## config.mk

```make
export PLATFORM = asap7
export DESIGN_NAME = intrusion_scheduler
export DESIGN_NICKNAME = d
export VERILOG_FILES = /design/src/rtl/intrusion_scheduler_pkg.sv /design/src/rtl/intrusion_scheduler_sev_rr_arbiter.sv /design/src/rtl/intrusion_scheduler.sv
export SDC_FILE = /design/constraint.sdc
export NUM_CORES = 1
export LEC_CHECK = 0
export BUFFER_PORTS_ARGS = -buffer_cell BUFx2_ASAP7_75t_R
export CORE_UTILIZATION = 50
export CORNER = TC
export DETAILED_ROUTE_END_ITERATION = 8
export PLACE_DENSITY = 0.71
export SLEW_MARGIN = 10
export SYNTH_ARGS = -nofsm -noshare
export SYNTH_HDL_FRONTEND = slang
export SYNTH_HIERARCHICAL = 1
export SYNTH_MINIMUM_KEEP_SIZE = 0
export SYNTH_SLANG_ARGS = --single-unit
```

## constraint.sdc

```tcl
# times in ps, capacitances in fF
create_clock -name clk -period 875 [get_ports clk]
set_input_delay 218.75 -clock clk [delete_from_list [all_inputs] [get_ports clk]]
set_output_delay 218.75 -clock clk [all_outputs]
set_load 2 [all_outputs]
```

## src/rtl/intrusion_scheduler_pkg.sv

```systemverilog
// Shared constants and types for the NoC intrusion response scheduler.
package sc_pkg;

    localparam int N_ROUTERS = 16;
    localparam int ID_W      = $clog2(N_ROUTERS);

    typedef logic [1:0] sev_t;

    localparam sev_t SEV_NONE = 2'b00;
    localparam sev_t SEV_LOW  = 2'b01;
    localparam sev_t SEV_MED  = 2'b10;
    localparam sev_t SEV_HIGH = 2'b11;

    typedef enum logic [1:0] {
        IDLE  = 2'd0,
        ISSUE = 2'd1,
        GUARD = 2'd2
    } state_t;

    function automatic sev_t sev_max(input sev_t a, input sev_t b);
        return (a > b) ? a : b;
    endfunction

endpackage

```

## src/rtl/intrusion_scheduler_sev_rr_arbiter.sv

```systemverilog
// Combinational picker: highest pending severity, round-robin from rr_ptr among ties.
module sev_rr_arbiter
    import sc_pkg::*;
(
    input  sev_t [N_ROUTERS-1:0] pending_sev,
    input  logic [ID_W-1:0]      rr_ptr,
    output logic                 sel_valid,
    output logic [ID_W-1:0]      sel_id,
    output sev_t                 sel_sev
);

    sev_t                 max_sev;
    logic [N_ROUTERS-1:0] match;
    logic [ID_W:0]        idx_wide;

    always_comb begin
        max_sev = SEV_NONE;
        for (int i = 0; i < N_ROUTERS; i++) begin
            if (pending_sev[i] > max_sev) begin
                max_sev = pending_sev[i];
            end
        end
    end

    genvar gi;
    generate
        for (gi = 0; gi < N_ROUTERS; gi++) begin : g_match
            assign match[gi] = (max_sev != SEV_NONE) && (pending_sev[gi] == max_sev);
        end
    endgenerate

    // Scan offsets from the far end down so the nearest match at or after rr_ptr wins.
    always_comb begin
        sel_id   = '0;
        idx_wide = '0;
        for (int k = N_ROUTERS - 1; k >= 0; k--) begin
            idx_wide = {1'b0, rr_ptr} + (ID_W+1)'(k);
            if (idx_wide >= (ID_W+1)'(N_ROUTERS)) begin
                idx_wide = idx_wide - (ID_W+1)'(N_ROUTERS);
            end
            if (match[idx_wide[ID_W-1:0]]) begin
                sel_id = idx_wide[ID_W-1:0];
            end
        end
    end

    assign sel_valid = |match;
    assign sel_sev   = max_sev;

endmodule

```

## src/rtl/intrusion_scheduler.sv

```systemverilog
// Collects router intrusion codes, issues one quarantine request at a time and
// holds per-router isolate bits until software releases them.
module intrusion_scheduler
    import sc_pkg::*;
#(
    parameter int GUARD_CYCLES = 4,
    parameter int CNT_W        = 16
) (
    input  logic                   clk,
    input  logic                   rst,
    input  logic [2*N_ROUTERS-1:0] intrusion,
    input  logic [N_ROUTERS-1:0]   release_req,
    output logic                   resp_valid,
    output logic [ID_W-1:0]        resp_id,
    output sev_t                   resp_sev,
    input  logic                   resp_ready,
    output logic [N_ROUTERS-1:0]   isolate,
    output logic                   alarm,
    output logic [CNT_W-1:0]       event_count
);

    localparam int GUARD_W = 4;

    state_t               state_reg;
    sev_t [N_ROUTERS-1:0] pending_sev_reg;
    sev_t [N_ROUTERS-1:0] pending_sev_next;
    logic [N_ROUTERS-1:0] isolate_reg;
    logic [N_ROUTERS-1:0] isolate_next;
    logic [ID_W-1:0]      rr_ptr_reg;
    logic [ID_W-1:0]      resp_id_reg;
    sev_t                 resp_sev_reg;
    logic [GUARD_W-1:0]   guard_cnt_reg;
    logic [CNT_W-1:0]     event_count_reg;

    logic                 sel_valid;
    logic [ID_W-1:0]      sel_id;
    sev_t                 sel_sev;
    logic                 take;
    logic                 handshake;

    sev_rr_arbiter u_arbiter (
        .pending_sev (pending_sev_reg),
        .rr_ptr      (rr_ptr_reg),
        .sel_valid   (sel_valid),
        .sel_id      (sel_id),
        .sel_sev     (sel_sev)
    );

    assign take      = (state_reg == IDLE) && sel_valid;
    assign handshake = (state_reg == ISSUE) && resp_ready;

    // Pending is also cleared on the handshake edge so a re-armed router cannot be
    // picked again in the idle cycle that follows when there is no guard time.
    genvar gi;
    generate
        for (gi = 0; gi < N_ROUTERS; gi++) begin : g_router
            logic hit_sel;
            logic hit_resp;
            assign hit_sel  = take && (sel_id == ID_W'(gi));
            assign hit_resp = handshake && (resp_id_reg == ID_W'(gi));

            assign pending_sev_next[gi] =
                (release_req[gi] || isolate_reg[gi] || hit_sel || hit_resp) ? SEV_NONE :
                sev_max(pending_sev_reg[gi], intrusion[2*gi +: 2]);

            assign isolate_next[gi] = hit_resp || (isolate_reg[gi] && !release_req[gi]);
        end
    endgenerate

    always_ff @(posedge clk or negedge rst) begin
        if (!rst) begin
            state_reg       <= IDLE;
            pending_sev_reg <= '0;
            isolate_reg     <= '0;
            rr_ptr_reg      <= '0;
            resp_id_reg     <= '0;
            resp_sev_reg    <= SEV_NONE;
            guard_cnt_reg   <= '0;
            event_count_reg <= '0;
        end else begin
            pending_sev_reg <= pending_sev_next;
            isolate_reg     <= isolate_next;
            case (state_reg)
                IDLE: begin
                    if (sel_valid) begin
                        resp_id_reg  <= sel_id;
                        resp_sev_reg <= sel_sev;
                        state_reg    <= ISSUE;
                    end
                end
                ISSUE: begin
                    if (resp_ready) begin
                        rr_ptr_reg <= (resp_id_reg == ID_W'(N_ROUTERS - 1)) ? '0
                                                                           : resp_id_reg + 1'b1;
                        if (event_count_reg != {CNT_W{1'b1}}) begin
                            event_count_reg <= event_count_reg + 1'b1;
                        end
                        guard_cnt_reg <= GUARD_W'(GUARD_CYCLES);
                        state_reg     <= (GUARD_CYCLES == 0) ? IDLE : GUARD;
                    end
                end
                GUARD: begin
                    if (guard_cnt_reg <= GUARD_W'(1)) begin
                        guard_cnt_reg <= '0;
                        state_reg     <= IDLE;
                    end else begin
                        guard_cnt_reg <= guard_cnt_reg - 1'b1;
                    end
                end
                default: state_reg <= IDLE;
            endcase
        end
    end

    assign resp_valid  = (state_reg == ISSUE);
    assign resp_id     = resp_id_reg;
    assign resp_sev    = resp_sev_reg;
    assign isolate     = isolate_reg;
    assign alarm       = |isolate_reg;
    assign event_count = event_count_reg;

endmodule

```

==> results of run 1 <==
-- kinds of logic (layout without fill, tap and decap cells) --
family	after synthesis	in the layout	share of synthesized area, %
other	1	80	0.0391
DFF	80	80	27.1
xor gates and xnor gates	28	28	4.09
and+or+nand+nor	335	335	29.4
AOI/OAI and AO/OA	291	291	29.8
buffers and inverters	175	262	9.52
-- worst register-to-register path, stage delays in order (launching register included) --
cell	delay, ps
DFFASRHQNx1	70
INVx1	16
OR5x2	67
OR5x1	52
AO21x1	21
OA211x2	38
OA211x2	44
OA211x2	63
AND3x2	41
OA33x2	41
OA211x2	45
AO21x2	34
AO22x2	28
OA21x2	23
OA211x2	31
OR3x1	29
AO221x1	34
AOI21x1	21
INVx1	21
OR5x1	46
OA211x2	39
OA211x2	38
-- layout make-up --
cell class,instances,area (um2),area share [%]
clock buffers,9,0.919,0.737
well taps,110,3.21,2.57
repair buffers,109,8.22,6.60
clock inverters,7,1.37,1.10
flip-flops and latches,80,30.3,24.3
inverters,137,6.08,4.88
tie cells,80,3.50,2.81
multi-input cells,654,71.0,57.0
-- stage by stage --
| stage | hold slack, ps | area [um2] |
|---|---|---|
| after CTS | 57.3 | 125 |
| after detailed placement | 58.6 | 122 |
| final | 57.3 | 125 |
| after floorplan | 56.1 | 115 |
| after global routing | 60.4 | 125 |
| after global placement | 58.1 | 122 |
-- final timing paths --
path                                    start                   to  slack (ps)  depth (start not counted)
max                        pending_sev_reg[5]  pending_sev_reg[10]          28                         21
min                             rr_ptr_reg[1]        rr_ptr_reg[1]          57                          1
max reg2reg                pending_sev_reg[5]  pending_sev_reg[10]          28                         21
min reg2reg                     rr_ptr_reg[1]        rr_ptr_reg[1]          57                          1
max in group asynchronous                 rst  pending_sev_reg[19]         567                          2
min in group asynchronous                 rst     guard_cnt_reg[1]         159                          1
-- metal layers --
layer  vias to the layer above  share of wire (%)
M1                        3545                  -
M6                           0                  0
M4                          65                 12
M5                           0                2.2
M3                         724                 49
M7                           -                  0
M2                        5255                 37
-- cells in the final DEF, fill, tap and decap left out, types with 19 or more instances in the layout --
master,instances
OA21x2,59
BUFx2,90
OA211x2,60
BUFx3,19
OR4x1,29
NOR2x1,36
AND2x2,25
AOI21x1,26
OR2x2,21
AND3x1,41
XNOR2x2,20
OR3x1,59
INVx1,134
AO21x1,63
DFFASRHQNx1,80
NAND2x1,39
TIEHIx1,80
OAI21x1,30
==> reports/results.tsv, run 1 <==
stage	metric	value	unit
yosys	#FFs+latches synth	80	
route	Initial DRC Count	311	
route	DR vias/cell	8.09	
final_layout	antenna diode count	0	
final_layout	fraction of layout cells with a size suffix above 1	33.7	%
critical_path	WP data arrival	906	ps
sta	Max-slew headroom	32.1	%
route	M3 wire length	1370	um
yosys	total number of yosys warnings	33	
floorplan	Die Y	17.0	um
final_layout	Post-Route Utilization	56.3	%
yosys	post-synthesis cell count	910	
critical_path	Critical Path Max Stage Delay	70	ps
global_route	first-pass GRT wire length	4250	um
route	Pre-antenna DRT Iters	4	
yosys	Async SR Flop Fraction	100	%
run	Max-Cap Viols	0	
final_layout	# fillers	1217	
floorplan	Top Ports	91	
global_route	GR Util M2	27.9	%
yosys	most numerous cell in the Yosys netlist	INVx1	
critical_path	Worst path top cell family by delay	compound AO/OA/AOI/OAI gates	
clock_network	clock edge transition at the registers on the reported setup and hold paths	28	ps
critical_path	crit end category	flip-flop	
sta	Pins Over Slew Limit	0	
place	pre-CTS WS	34.6	ps
route	drc violations	0	
global_route	GRT Max-Usage Layer	M2	
place	RD Place Congestion	0.616	
global_route	GRT M3 Usage	23.5	%
floorplan	die area	288	um2
yosys	most area-hungry cell type in the Yosys netlist	DFFASRHQNx1	
floorplan	row count	55	
critical_path	Cell Chain, Critical Path	INVx1, OR5x2, OR5x1, AO21x1, OA211x2, OA211x2, OA211x2, AND3x2, OA33x2, OA211x2, AO21x2, AO22x2, OA21x2, OA211x2, OR3x1, AO221x1, AOI21x1, INVx1, OR5x1, OA211x2, OA211x2	
yosys	Synth Flop Type	DFFASRHQNx1	
final_layout	nets	1122	
sta	Final period util	96.8	%
global_route	Overall Global Routing Usage	11.5	%
clock_network	setup bufs post-CTS	0	
yosys	Mapped Avg Cell Area	0.123	um2
yosys	share of the synthesized area in the top cell type	27.1	%
sta	Clock Skews	6.52	ps
critical_path	CP required	934	ps
critical_path	CP Launch Type	flip-flop	
yosys	Post-synth top cells	134 x INVx1, 80 x DFFASRHQNx1, 63 x AO21x1, 60 x OA211x2	
sta	final setup vio count	0	
global_route	M4 usage	2.61	%
route	routed wire length on M4	324	um
clock_network	# hold bufs at CTS	0	
route	routed vias	9589	
yosys	Yosys cell types	58	
critical_path	critical setup path kind	flip-flop to flip-flop	
route	WL final	2770	um
sta	TNS Setup	0	ps
sta	minimum clock period	847	ps
global_route	largest net degree at the start of global routing	59	
floorplan	initial core utilization	50.6	%
global_route	number of global-route vias before repair	8191	
critical_path	Bufs and invs on worst path	2	
clock_network	CTS tree	done	
sta	worst setup margin	28.2	ps
clock_network	clk buf depth	2	
run_status	outcome	completed	
sta	Final Hold Viols	0	
clock_network	Resized cells post-CTS	0	
worst_hold_path	Worst Hold Class	flip-flop to flip-flop	
critical_path	Critical Path Fanout Max	20	
clock_network	Root Buffer	BUFx4	
global_route	global route overflow	0	
sta	unrepaired setup endpoints after global routing	no	
place	DPL Wire Length	2230	um
floorplan	Placeable Area	221	um2
final_layout	max FFs per register	32	
clock_network	Clock Latency Late Sink	67	ps
final_layout	Final Non-Filler Cells	1186	
route	M2 WL	1020	um
place	post-placement cell count	1170	
route	antenna-violating nets left	0	
place	# port buffers	90	
clock_network	Clock Sinks	80	
clock_network	H-tree levels	3	
yosys	largest cells by area after synthesis	DFFASRHQNx1 27%, OA211x2 6.2%, OA21x2 5.4%	
clock_network	CTS Buf Count	9	
critical_path	CP max-delay cell	DFFASRHQNx1	
yosys	cell area after synthesis	112	um2
final_layout	Area Growth Syn to Fin	11.2	%
sta	FMAX	1180	MHz
critical_path	Top cell by count, worst path	OA211x2	
route	Routed WL per cell	2.34	um
sta	worst slew pin tran	217	ps
yosys	sequential fraction of the synthesis area	27.1	%
floorplan	chip width	17.0	um
Power of run 1 is not shown: default switching activity piles up to over one toggle a cycle in this logic, so the estimate is an artifact.
==> inputs of run 2 (changes only) <==
--- a/config.mk
+++ b/config.mk
@@ -6,9 +6,11 @@
 export NUM_CORES = 1
 export LEC_CHECK = 0
 export BUFFER_PORTS_ARGS = -buffer_cell BUFx2_ASAP7_75t_R
+export CORE_MARGIN = 1.5
 export CORE_UTILIZATION = 50
 export CORNER = TC
 export DETAILED_ROUTE_END_ITERATION = 8
+export GPL_TIMING_DRIVEN = 0
 export PLACE_DENSITY = 0.71
 export SLEW_MARGIN = 10
 export SYNTH_ARGS = -nofsm -noshare
==> run 2 against run 1 <==
  * Critical path depth rose by 2
  * Cell count up 2.0%
  * Via count up 1.1%
  * Core utilization increased by 3.0 points
  * Cell area rose by 3.5%
  * Non-clock buffer count increased by 26
  * Flip-flop and latch count unchanged
  * First-iteration DRC count shrank 13%
  * Critical path type unchanged
  * Critical endpoint unchanged
==> reports/results.tsv, run 2 (same netlist as run 1, synthesis figures left out) <==
stage	metric	value	unit	change
floorplan	Die Y	18.0	um	was 17.0 um
route	routed vias	9692		was 9589
final_layout	max FFs per register	32		unchanged
final_layout	most frequent cells in the layout	130 x INVx1, 102 x BUFx2, 80 x DFFASRHQNx1, 80 x TIEHIx1, 63 x AO21x1		was 134 x INVx1, 90 x BUFx2, 80 x DFFASRHQNx1, 80 x TIEHIx1, 63 x AO21x1
clock_network	Clock Sinks	80		unchanged
sta	TNS Setup	0	ps	unchanged
critical_path	CP max-delay cell	DFFASRHQNx1		unchanged
sta	final setup vio count	0		unchanged
global_route	global route overflow	0		unchanged
sta	unrepaired setup endpoints after global routing	no		unchanged
route	WL final	2900	um	was 2770 um
place	DPL Wire Length	2330	um	was 2230 um
floorplan	Placeable Area	217	um2	was 221 um2
clock_network	clock edge transition at the registers on the reported setup and hold paths	31	ps	was 28 ps
critical_path	Top cell by count, worst path	OA211x2		unchanged
critical_path	crit end category	flip-flop		unchanged
floorplan	die area	323	um2	was 288 um2
place	RD Place Congestion	0.646		was 0.616
clock_network	# hold bufs at CTS	0		unchanged
global_route	largest net degree at the start of global routing	42		was 59
clock_network	CTS Buf Count	9		unchanged
route	drc violations	0		unchanged
final_layout	antenna diode count	0		unchanged
route	Initial DRC Count	272		was 311
critical_path	CP required	935	ps	was 934 ps
worst_hold_path	Worst Hold Class	flip-flop to flip-flop		unchanged
floorplan	initial core utilization	51.5	%	was 50.6%
sta	Final Hold Viols	0		unchanged
sta	Clock Skews	6.78	ps	was 6.52 ps
clock_network	Clock Latency Late Sink	69	ps	was 67 ps
clock_network	CTS tree	done		unchanged
clock_network	H-tree levels	3		unchanged
route	antenna-violating nets left	0		unchanged
route	DR vias/cell	8.01		was 8.09
clock_network	Root Buffer	BUFx4		unchanged
floorplan	row count	54		was 55
final_layout	commonest non-fill, non-tap cell in the layout	INVx1		unchanged
clock_network	clk buf depth	2		unchanged
global_route	Overall Global Routing Usage	10.7	%	was 11.5%
sta	worst slew pin tran	81.9	ps	was 217 ps
final_layout	nets	1148		was 1122
sta	Max-slew headroom	74.4	%	was 32.1%
sta	FMAX	1170	MHz	was 1180 MHz
run_status	outcome	completed		unchanged
route	Routed WL per cell	2.39	um	was 2.34 um
critical_path	CP Launch Type	flip-flop		unchanged
global_route	first-pass GRT wire length	4450	um	was 4250 um
critical_path	Cell Chain, Critical Path	INVx2, BUFx12f, OR5x2, OR4x2, AO21x1, OA211x2, OA211x2, OA211x2, BUFx6f, AO31x2, OA33x2, OA211x2, AO21x2, AO22x2, OA21x2, OA211x2, OR3x1, AO221x1, AOI21x1, INVx2, OR5x1, OA211x2, OA211x2		was INVx1, OR5x2, OR5x1, AO21x1, OA211x2, OA211x2, OA211x2, AND3x2, OA33x2, OA211x2, AO21x2, AO22x2, OA21x2, OA211x2, OR3x1, AO221x1, AOI21x1, INVx1, OR5x1, OA211x2, OA211x2
critical_path	Critical Path Fanout Max	10		was 20
floorplan	Top Ports	91		unchanged
final_layout	fraction of layout cells with a size suffix above 1	35.8	%	was 33.7%
place	# port buffers	90		unchanged
route	Pre-antenna DRT Iters	4		unchanged
final_layout	Area Growth Syn to Fin	15.1	%	was 11.2%
floorplan	chip width	18.0	um	was 17.0 um
sta	Pins Over Slew Limit	0		unchanged
sta	minimum clock period	855	ps	was 847 ps
run	Max-Cap Viols	0		unchanged
global_route	number of global-route vias before repair	8495		was 8191
critical_path	Critical Path Max Stage Delay	69	ps	was 70 ps
sta	Final period util	97.7	%	was 96.8%
critical_path	critical setup path kind	flip-flop to flip-flop		unchanged
critical_path	WP data arrival	915	ps	was 906 ps
## run 2: cell count changes in the layout (fill, tap and decap cells not counted), moves of 2 or more
cell,delta
BUFx5,+3
BUFx2,+12
BUFx6f,+8
BUFx8,+7
BUFx12f,+2
INVx1,-4
INVx2,+4
BUFx3,-8
## run 2: metrics by stage
stage / hold slack, ps / cell area, um2 / instances / setup WS (ps) / utilization (%)
after global placement: 58.4 / 125 / 1187 / -6.55 / 57.6
after global routing: 59.0 / 129 / 1210 / 5.46 / 59.3
after detailed placement: 59.1 / 126 / 1189 / -4.97 / 58.0
final: 57.5 / 129 / 1210 / 20.1 / 59.3
after CTS: 57.9 / 129 / 1207 / 0.0657 / 59.2
after floorplan: 56.1 / 115 / 989 / 49.4 / -
## run 2: cell type report
| class | instances | area, um2 |
|---|---|---|
| Tie cell | 80 | 3.50 |
| Sequential cell | 80 | 30.3 |
| Clock inverter | 5 | 1.17 |
| Clock buffer | 11 | 1.30 |
| Inverter | 137 | 6.14 |
| Buffer | 38 | 4.58 |
| Timing Repair Buffer | 97 | 7.77 |
| Multi-Input combinational cell | 654 | 71.0 |
| Fill cell | 1262 | 88.3 |
| Tap cell | 108 | 3.15 |
## run 2: per-layer routing
metal	wire length, um	global-route usage [%]
M6	3	0
M7	0	0
M3	1440	21.7
M4	348	3.23
M5	84	2.35
M2	1020	24.5
## run 2: worst paths after layout
kind | cells past startpoint | slack [ps] | end | from
worst min-delay path | 1 | 58 | rr_ptr_reg[1] | rr_ptr_reg[1]
worst max register to register | 23 | 20 | pending_sev_reg[10] | pending_sev_reg[1]
min in group asynchronous | 1 | 138 | pending_sev_reg[0] | rst
max in group asynchronous | 3 | 619 | pending_sev_reg[18] | rst
worst max-delay path | 23 | 20 | pending_sev_reg[10] | pending_sev_reg[1]
worst min register to register | 1 | 58 | rr_ptr_reg[1] | rr_ptr_reg[1]
## run 2: what timing repair did
item | in CTS | in global routing
setup buffers | 2 | 3
endpoints found under the setup margin | 5 | 11
pin swaps | 1 | 2
gates resized for setup | 0 | 5
## run 2: critical path: cells and delay by family (launching register included)
kind,cells,cell delay [ps]
AND/OR/NAND/NOR,4,178
AO/OA/AOI/OAI,15,508
flip-flops,1,69
buffers and inverters,4,83
Power of run 2 is left out for the same reason.
==> inputs of run 3 (changes only) <==
--- a/config.mk
+++ b/config.mk
@@ -6,12 +6,14 @@
 export NUM_CORES = 1
 export LEC_CHECK = 0
 export BUFFER_PORTS_ARGS = -buffer_cell BUFx2_ASAP7_75t_R
+export CELL_PAD_IN_SITES_DETAIL_PLACEMENT = 2
+export CELL_PAD_IN_SITES_GLOBAL_PLACEMENT = 2
 export CORE_MARGIN = 1.5
-export CORE_UTILIZATION = 50
+export CORE_UTILIZATION = 39
 export CORNER = TC
 export DETAILED_ROUTE_END_ITERATION = 8
 export GPL_TIMING_DRIVEN = 0
-export PLACE_DENSITY = 0.71
+export PLACE_DENSITY_LB_ADDON = 0.1
 export SLEW_MARGIN = 10
 export SYNTH_ARGS = -nofsm -noshare
 export SYNTH_HDL_FRONTEND = slang
==> run 3 against run 2 <==
  * Worst hold slack better by 1.8 ps
  * Largest cell class unchanged
  * Maximum frequency fell by 2.6%
  * The flow now finishes with violations (negative setup slack)
  * Flip-flop and latch count unchanged
  * Die area up 23%
  * Core utilization fell by 13 points
  * Register-to-register slack worse by 23 ps
  * Cell count is 2.9% higher
  * Clock skew shrank 1.0 ps
  * Count of clock-buffer cells in the layout rose by 1
  * Wire length is 22% higher
  * First-iteration DRC count fell by 31%
  * Non-clock buffer count is 18 higher
==> reports/results.tsv, run 3 (same netlist as run 1, synthesis figures left out) <==
stage	metric	value	unit	change
sta	FMAX	1140	MHz	was 1170 MHz
run_status	outcome	finished with violations		was completed
route	DR vias/cell	7.91		was 8.01
critical_path	Critical Path Max Stage Delay	67	ps	was 69 ps
critical_path	critical setup path kind	flip-flop to flip-flop		unchanged
run	Max-Cap Viols	0		unchanged
global_route	global route overflow	0		unchanged
sta	Pins Over Slew Limit	0		unchanged
clock_network	CTS tree	done		unchanged
global_route	first-pass GRT wire length	5170	um	was 4450 um
route	antenna-violating nets left	0		unchanged
sta	Max-slew headroom	72.9	%	was 74.4%
critical_path	WP data arrival	940	ps	was 915 ps
route	Routed WL per cell	2.83	um	was 2.39 um
sta	unrepaired setup endpoints after global routing	yes		was no
clock_network	Clock Sinks	80		unchanged
place	DPL Wire Length	2830	um	was 2330 um
clock_network	clk buf depth	2		unchanged
route	Pre-antenna DRT Iters	4		unchanged
final_layout	commonest non-fill, non-tap cell in the layout	INVx1		unchanged
worst_hold_path	Hold Path End	rr_ptr_reg[1]		unchanged
floorplan	row count	62		was 54
sta	Hold WS	59.4	ps	was 57.5 ps
sta	TNS Setup	-2.52	ps	was 0 ps
route	routed vias	9843		was 9692
final_layout	fraction of layout cells with a size suffix above 1	37.2	%	was 35.8%
floorplan	die area	398	um2	was 323 um2
clock_network	Clock Latency Late Sink	67	ps	was 69 ps
route	WL final	3530	um	was 2900 um
place	post-placement cell count	1205		was 1189
clock_network	H-tree levels	3		unchanged
final_layout	antenna diode count	0		unchanged
worst_hold_path	startpoint of the worst hold path	rr_ptr_reg[1]		unchanged
final_layout	max FFs per register	32		unchanged
critical_path	Reg2Reg Launch Point	pending_sev_reg[1]		unchanged
clock_network	clock edge transition at the registers on the reported setup and hold paths	26	ps	was 31 ps
floorplan	Placeable Area	283	um2	was 217 um2
sta	minimum clock period	878	ps	was 855 ps
floorplan	Top Ports	91		unchanged
clock_network	Root Buffer	BUFx4		unchanged
critical_path	CP Launch Type	flip-flop		unchanged
critical_path	Worst R2R Path Depth	24		was 23
global_route	Overall Global Routing Usage	10.5	%	was 10.7%
final_layout	most frequent cells in the layout	128 x INVx1, 105 x BUFx2, 80 x DFFASRHQNx1, 80 x TIEHIx1, 62 x AO21x1		was 130 x INVx1, 102 x BUFx2, 80 x DFFASRHQNx1, 80 x TIEHIx1, 63 x AO21x1
run_status	failing checks	negative setup slack		
critical_path	r2r endpoint	pending_sev_reg[10]		unchanged
global_route	number of global-route vias before repair	9204		was 8495
final_layout	# fillers	2014		was 1262
floorplan	initial core utilization	39.6	%	was 51.5%
critical_path	crit end category	flip-flop		unchanged
floorplan	chip width	19.9	um	was 18.0 um
sta	final setup vio count	1		was 0
worst_hold_path	Worst Hold Class	flip-flop to flip-flop		unchanged
final_layout	Area Growth Syn to Fin	16.4	%	was 15.1%
critical_path	Top cell by count, worst path	OA211x2		unchanged
clock_network	# hold bufs at CTS	0		unchanged
floorplan	Die Y	19.9	um	was 18.0 um
sta	Final Hold Viols	0		unchanged
sta	worst slew pin tran	86.6	ps	was 81.9 ps
place	# port buffers	90		unchanged
critical_path	Critical Path Fanout Max	6		was 10
final_layout	nets	1167		was 1148
sta	Final period util	100	%	was 97.7%
route	drc violations	0		unchanged
worst_hold_path	Hold Path Depth	1		unchanged
place	pre-CTS WS	-29.4	ps	was -4.97 ps
critical_path	Cell Chain, Critical Path	INVx2, BUFx12f, OR5x2, OR5x1, AO21x1, OA211x2, OA211x2, OA211x2, BUFx6f, BUFx6f, AND3x2, OA33x2, OA211x2, AO21x2, AO22x2, OA21x2, OA211x2, OR3x1, AO221x1, AOI21x1, INVx2, OR5x1, OA211x2, OA211x2		was INVx2, BUFx12f, OR5x2, OR4x2, AO21x1, OA211x2, OA211x2, OA211x2, BUFx6f, AO31x2, OA33x2, OA211x2, AO21x2, AO22x2, OA21x2, OA211x2, OR3x1, AO221x1, AOI21x1, INVx2, OR5x1, OA211x2, OA211x2
critical_path	CP max-delay cell	DFFASRHQNx1		unchanged
critical_path	flop-to-flop setup slack	-3	ps	was 20 ps
sta	worst setup margin	-2.52	ps	was 20.1 ps
clock_network	CTS Buf Count	9		unchanged
final_layout	Final Non-Filler Cells	1245		was 1210
sta	Clock Skews	5.78	ps	was 6.78 ps
route	Initial DRC Count	188		was 272
critical_path	CP required	937	ps	was 935 ps
global_route	largest net degree at the start of global routing	38		was 42
place	RD Place Congestion	0.586		was 0.646
==> run 3: cell count changes in the layout (fill, tap and decap cells not counted), moves of 2 or more <==
cell and change:
BUFx2 +3, BUFx3 +16, BUFx6f +2, CKINVDCx5p33 -2, INVx1 -2, INVx2 +2
==> run 3: what timing repair did <==
item	CTS	global route
gates resized for setup	4	9
gates cloned	0	1
pin swaps	1	20
setup endpoints to repair	14	17
endpoints found under the hold margin	0	0
setup buffers	3	20
==> run 3: worst max-delay path, delay by kind of cell, from the launching register on <==
family | cells | cell delay (ps)
compound gates | 14 | 493
buf+inv | 5 | 99
simple gates | 5 | 203
flops | 1 | 67
==> run 3: area by class of cell <==
class / count / area, um2 / share of cell area [%]
Multi-Input combinational cell: 655 / 71.3 / 54.6
Sequential cell: 80 / 30.3 / 23.3
Timing Repair Buffer: 115 / 9.46 / 7.26
Inverter: 137 / 6.17 / 4.73
Buffer: 38 / 4.58 / 3.51
Tap cell: 124 / 3.62 / 2.77
Tie cell: 80 / 3.50 / 2.68
Clock buffer: 12 / 1.14 / 0.872
Clock inverter: 4 / 0.365 / 0.279
==> run 3: how the worst max path moves through the flow <==
stage	startpoint	to	slack, ps	depth (start not counted)
after CTS	pending_sev_reg[5]	pending_sev_reg[10]	0.6	23
final	pending_sev_reg[1]	pending_sev_reg[10]	-3	24
after global placement	pending_sev_reg[3]	pending_sev_reg[10]	-29	23
after detailed placement	pending_sev_reg[3]	pending_sev_reg[10]	-29	23
after floorplan	pending_sev_reg[3]	pending_sev_reg[2]	49	23
after global routing	pending_sev_reg[1]	pending_sev_reg[10]	-14	24
==> run 3: through the flow <==
stage / area [um2] / utilization, %
finish: 130 / 46.1
global route: 130 / 46.1
CTS: 128 / 45.3
detailed placement: 126 / 44.7
global placement: 126 / 44.4
floorplan: 115 / -
==> run 3: per-layer routing <==
layer	vias to the layer above	global-route usage (%)	routed length, um
M7	-	0	0
M6	0	0	0
M5	0	1.95	76
M4	80	3.10	304
M3	481	21.3	1730
M2	5648	24.7	1410
M1	3634	-	-
Power of run 3 is left out for the same reason.
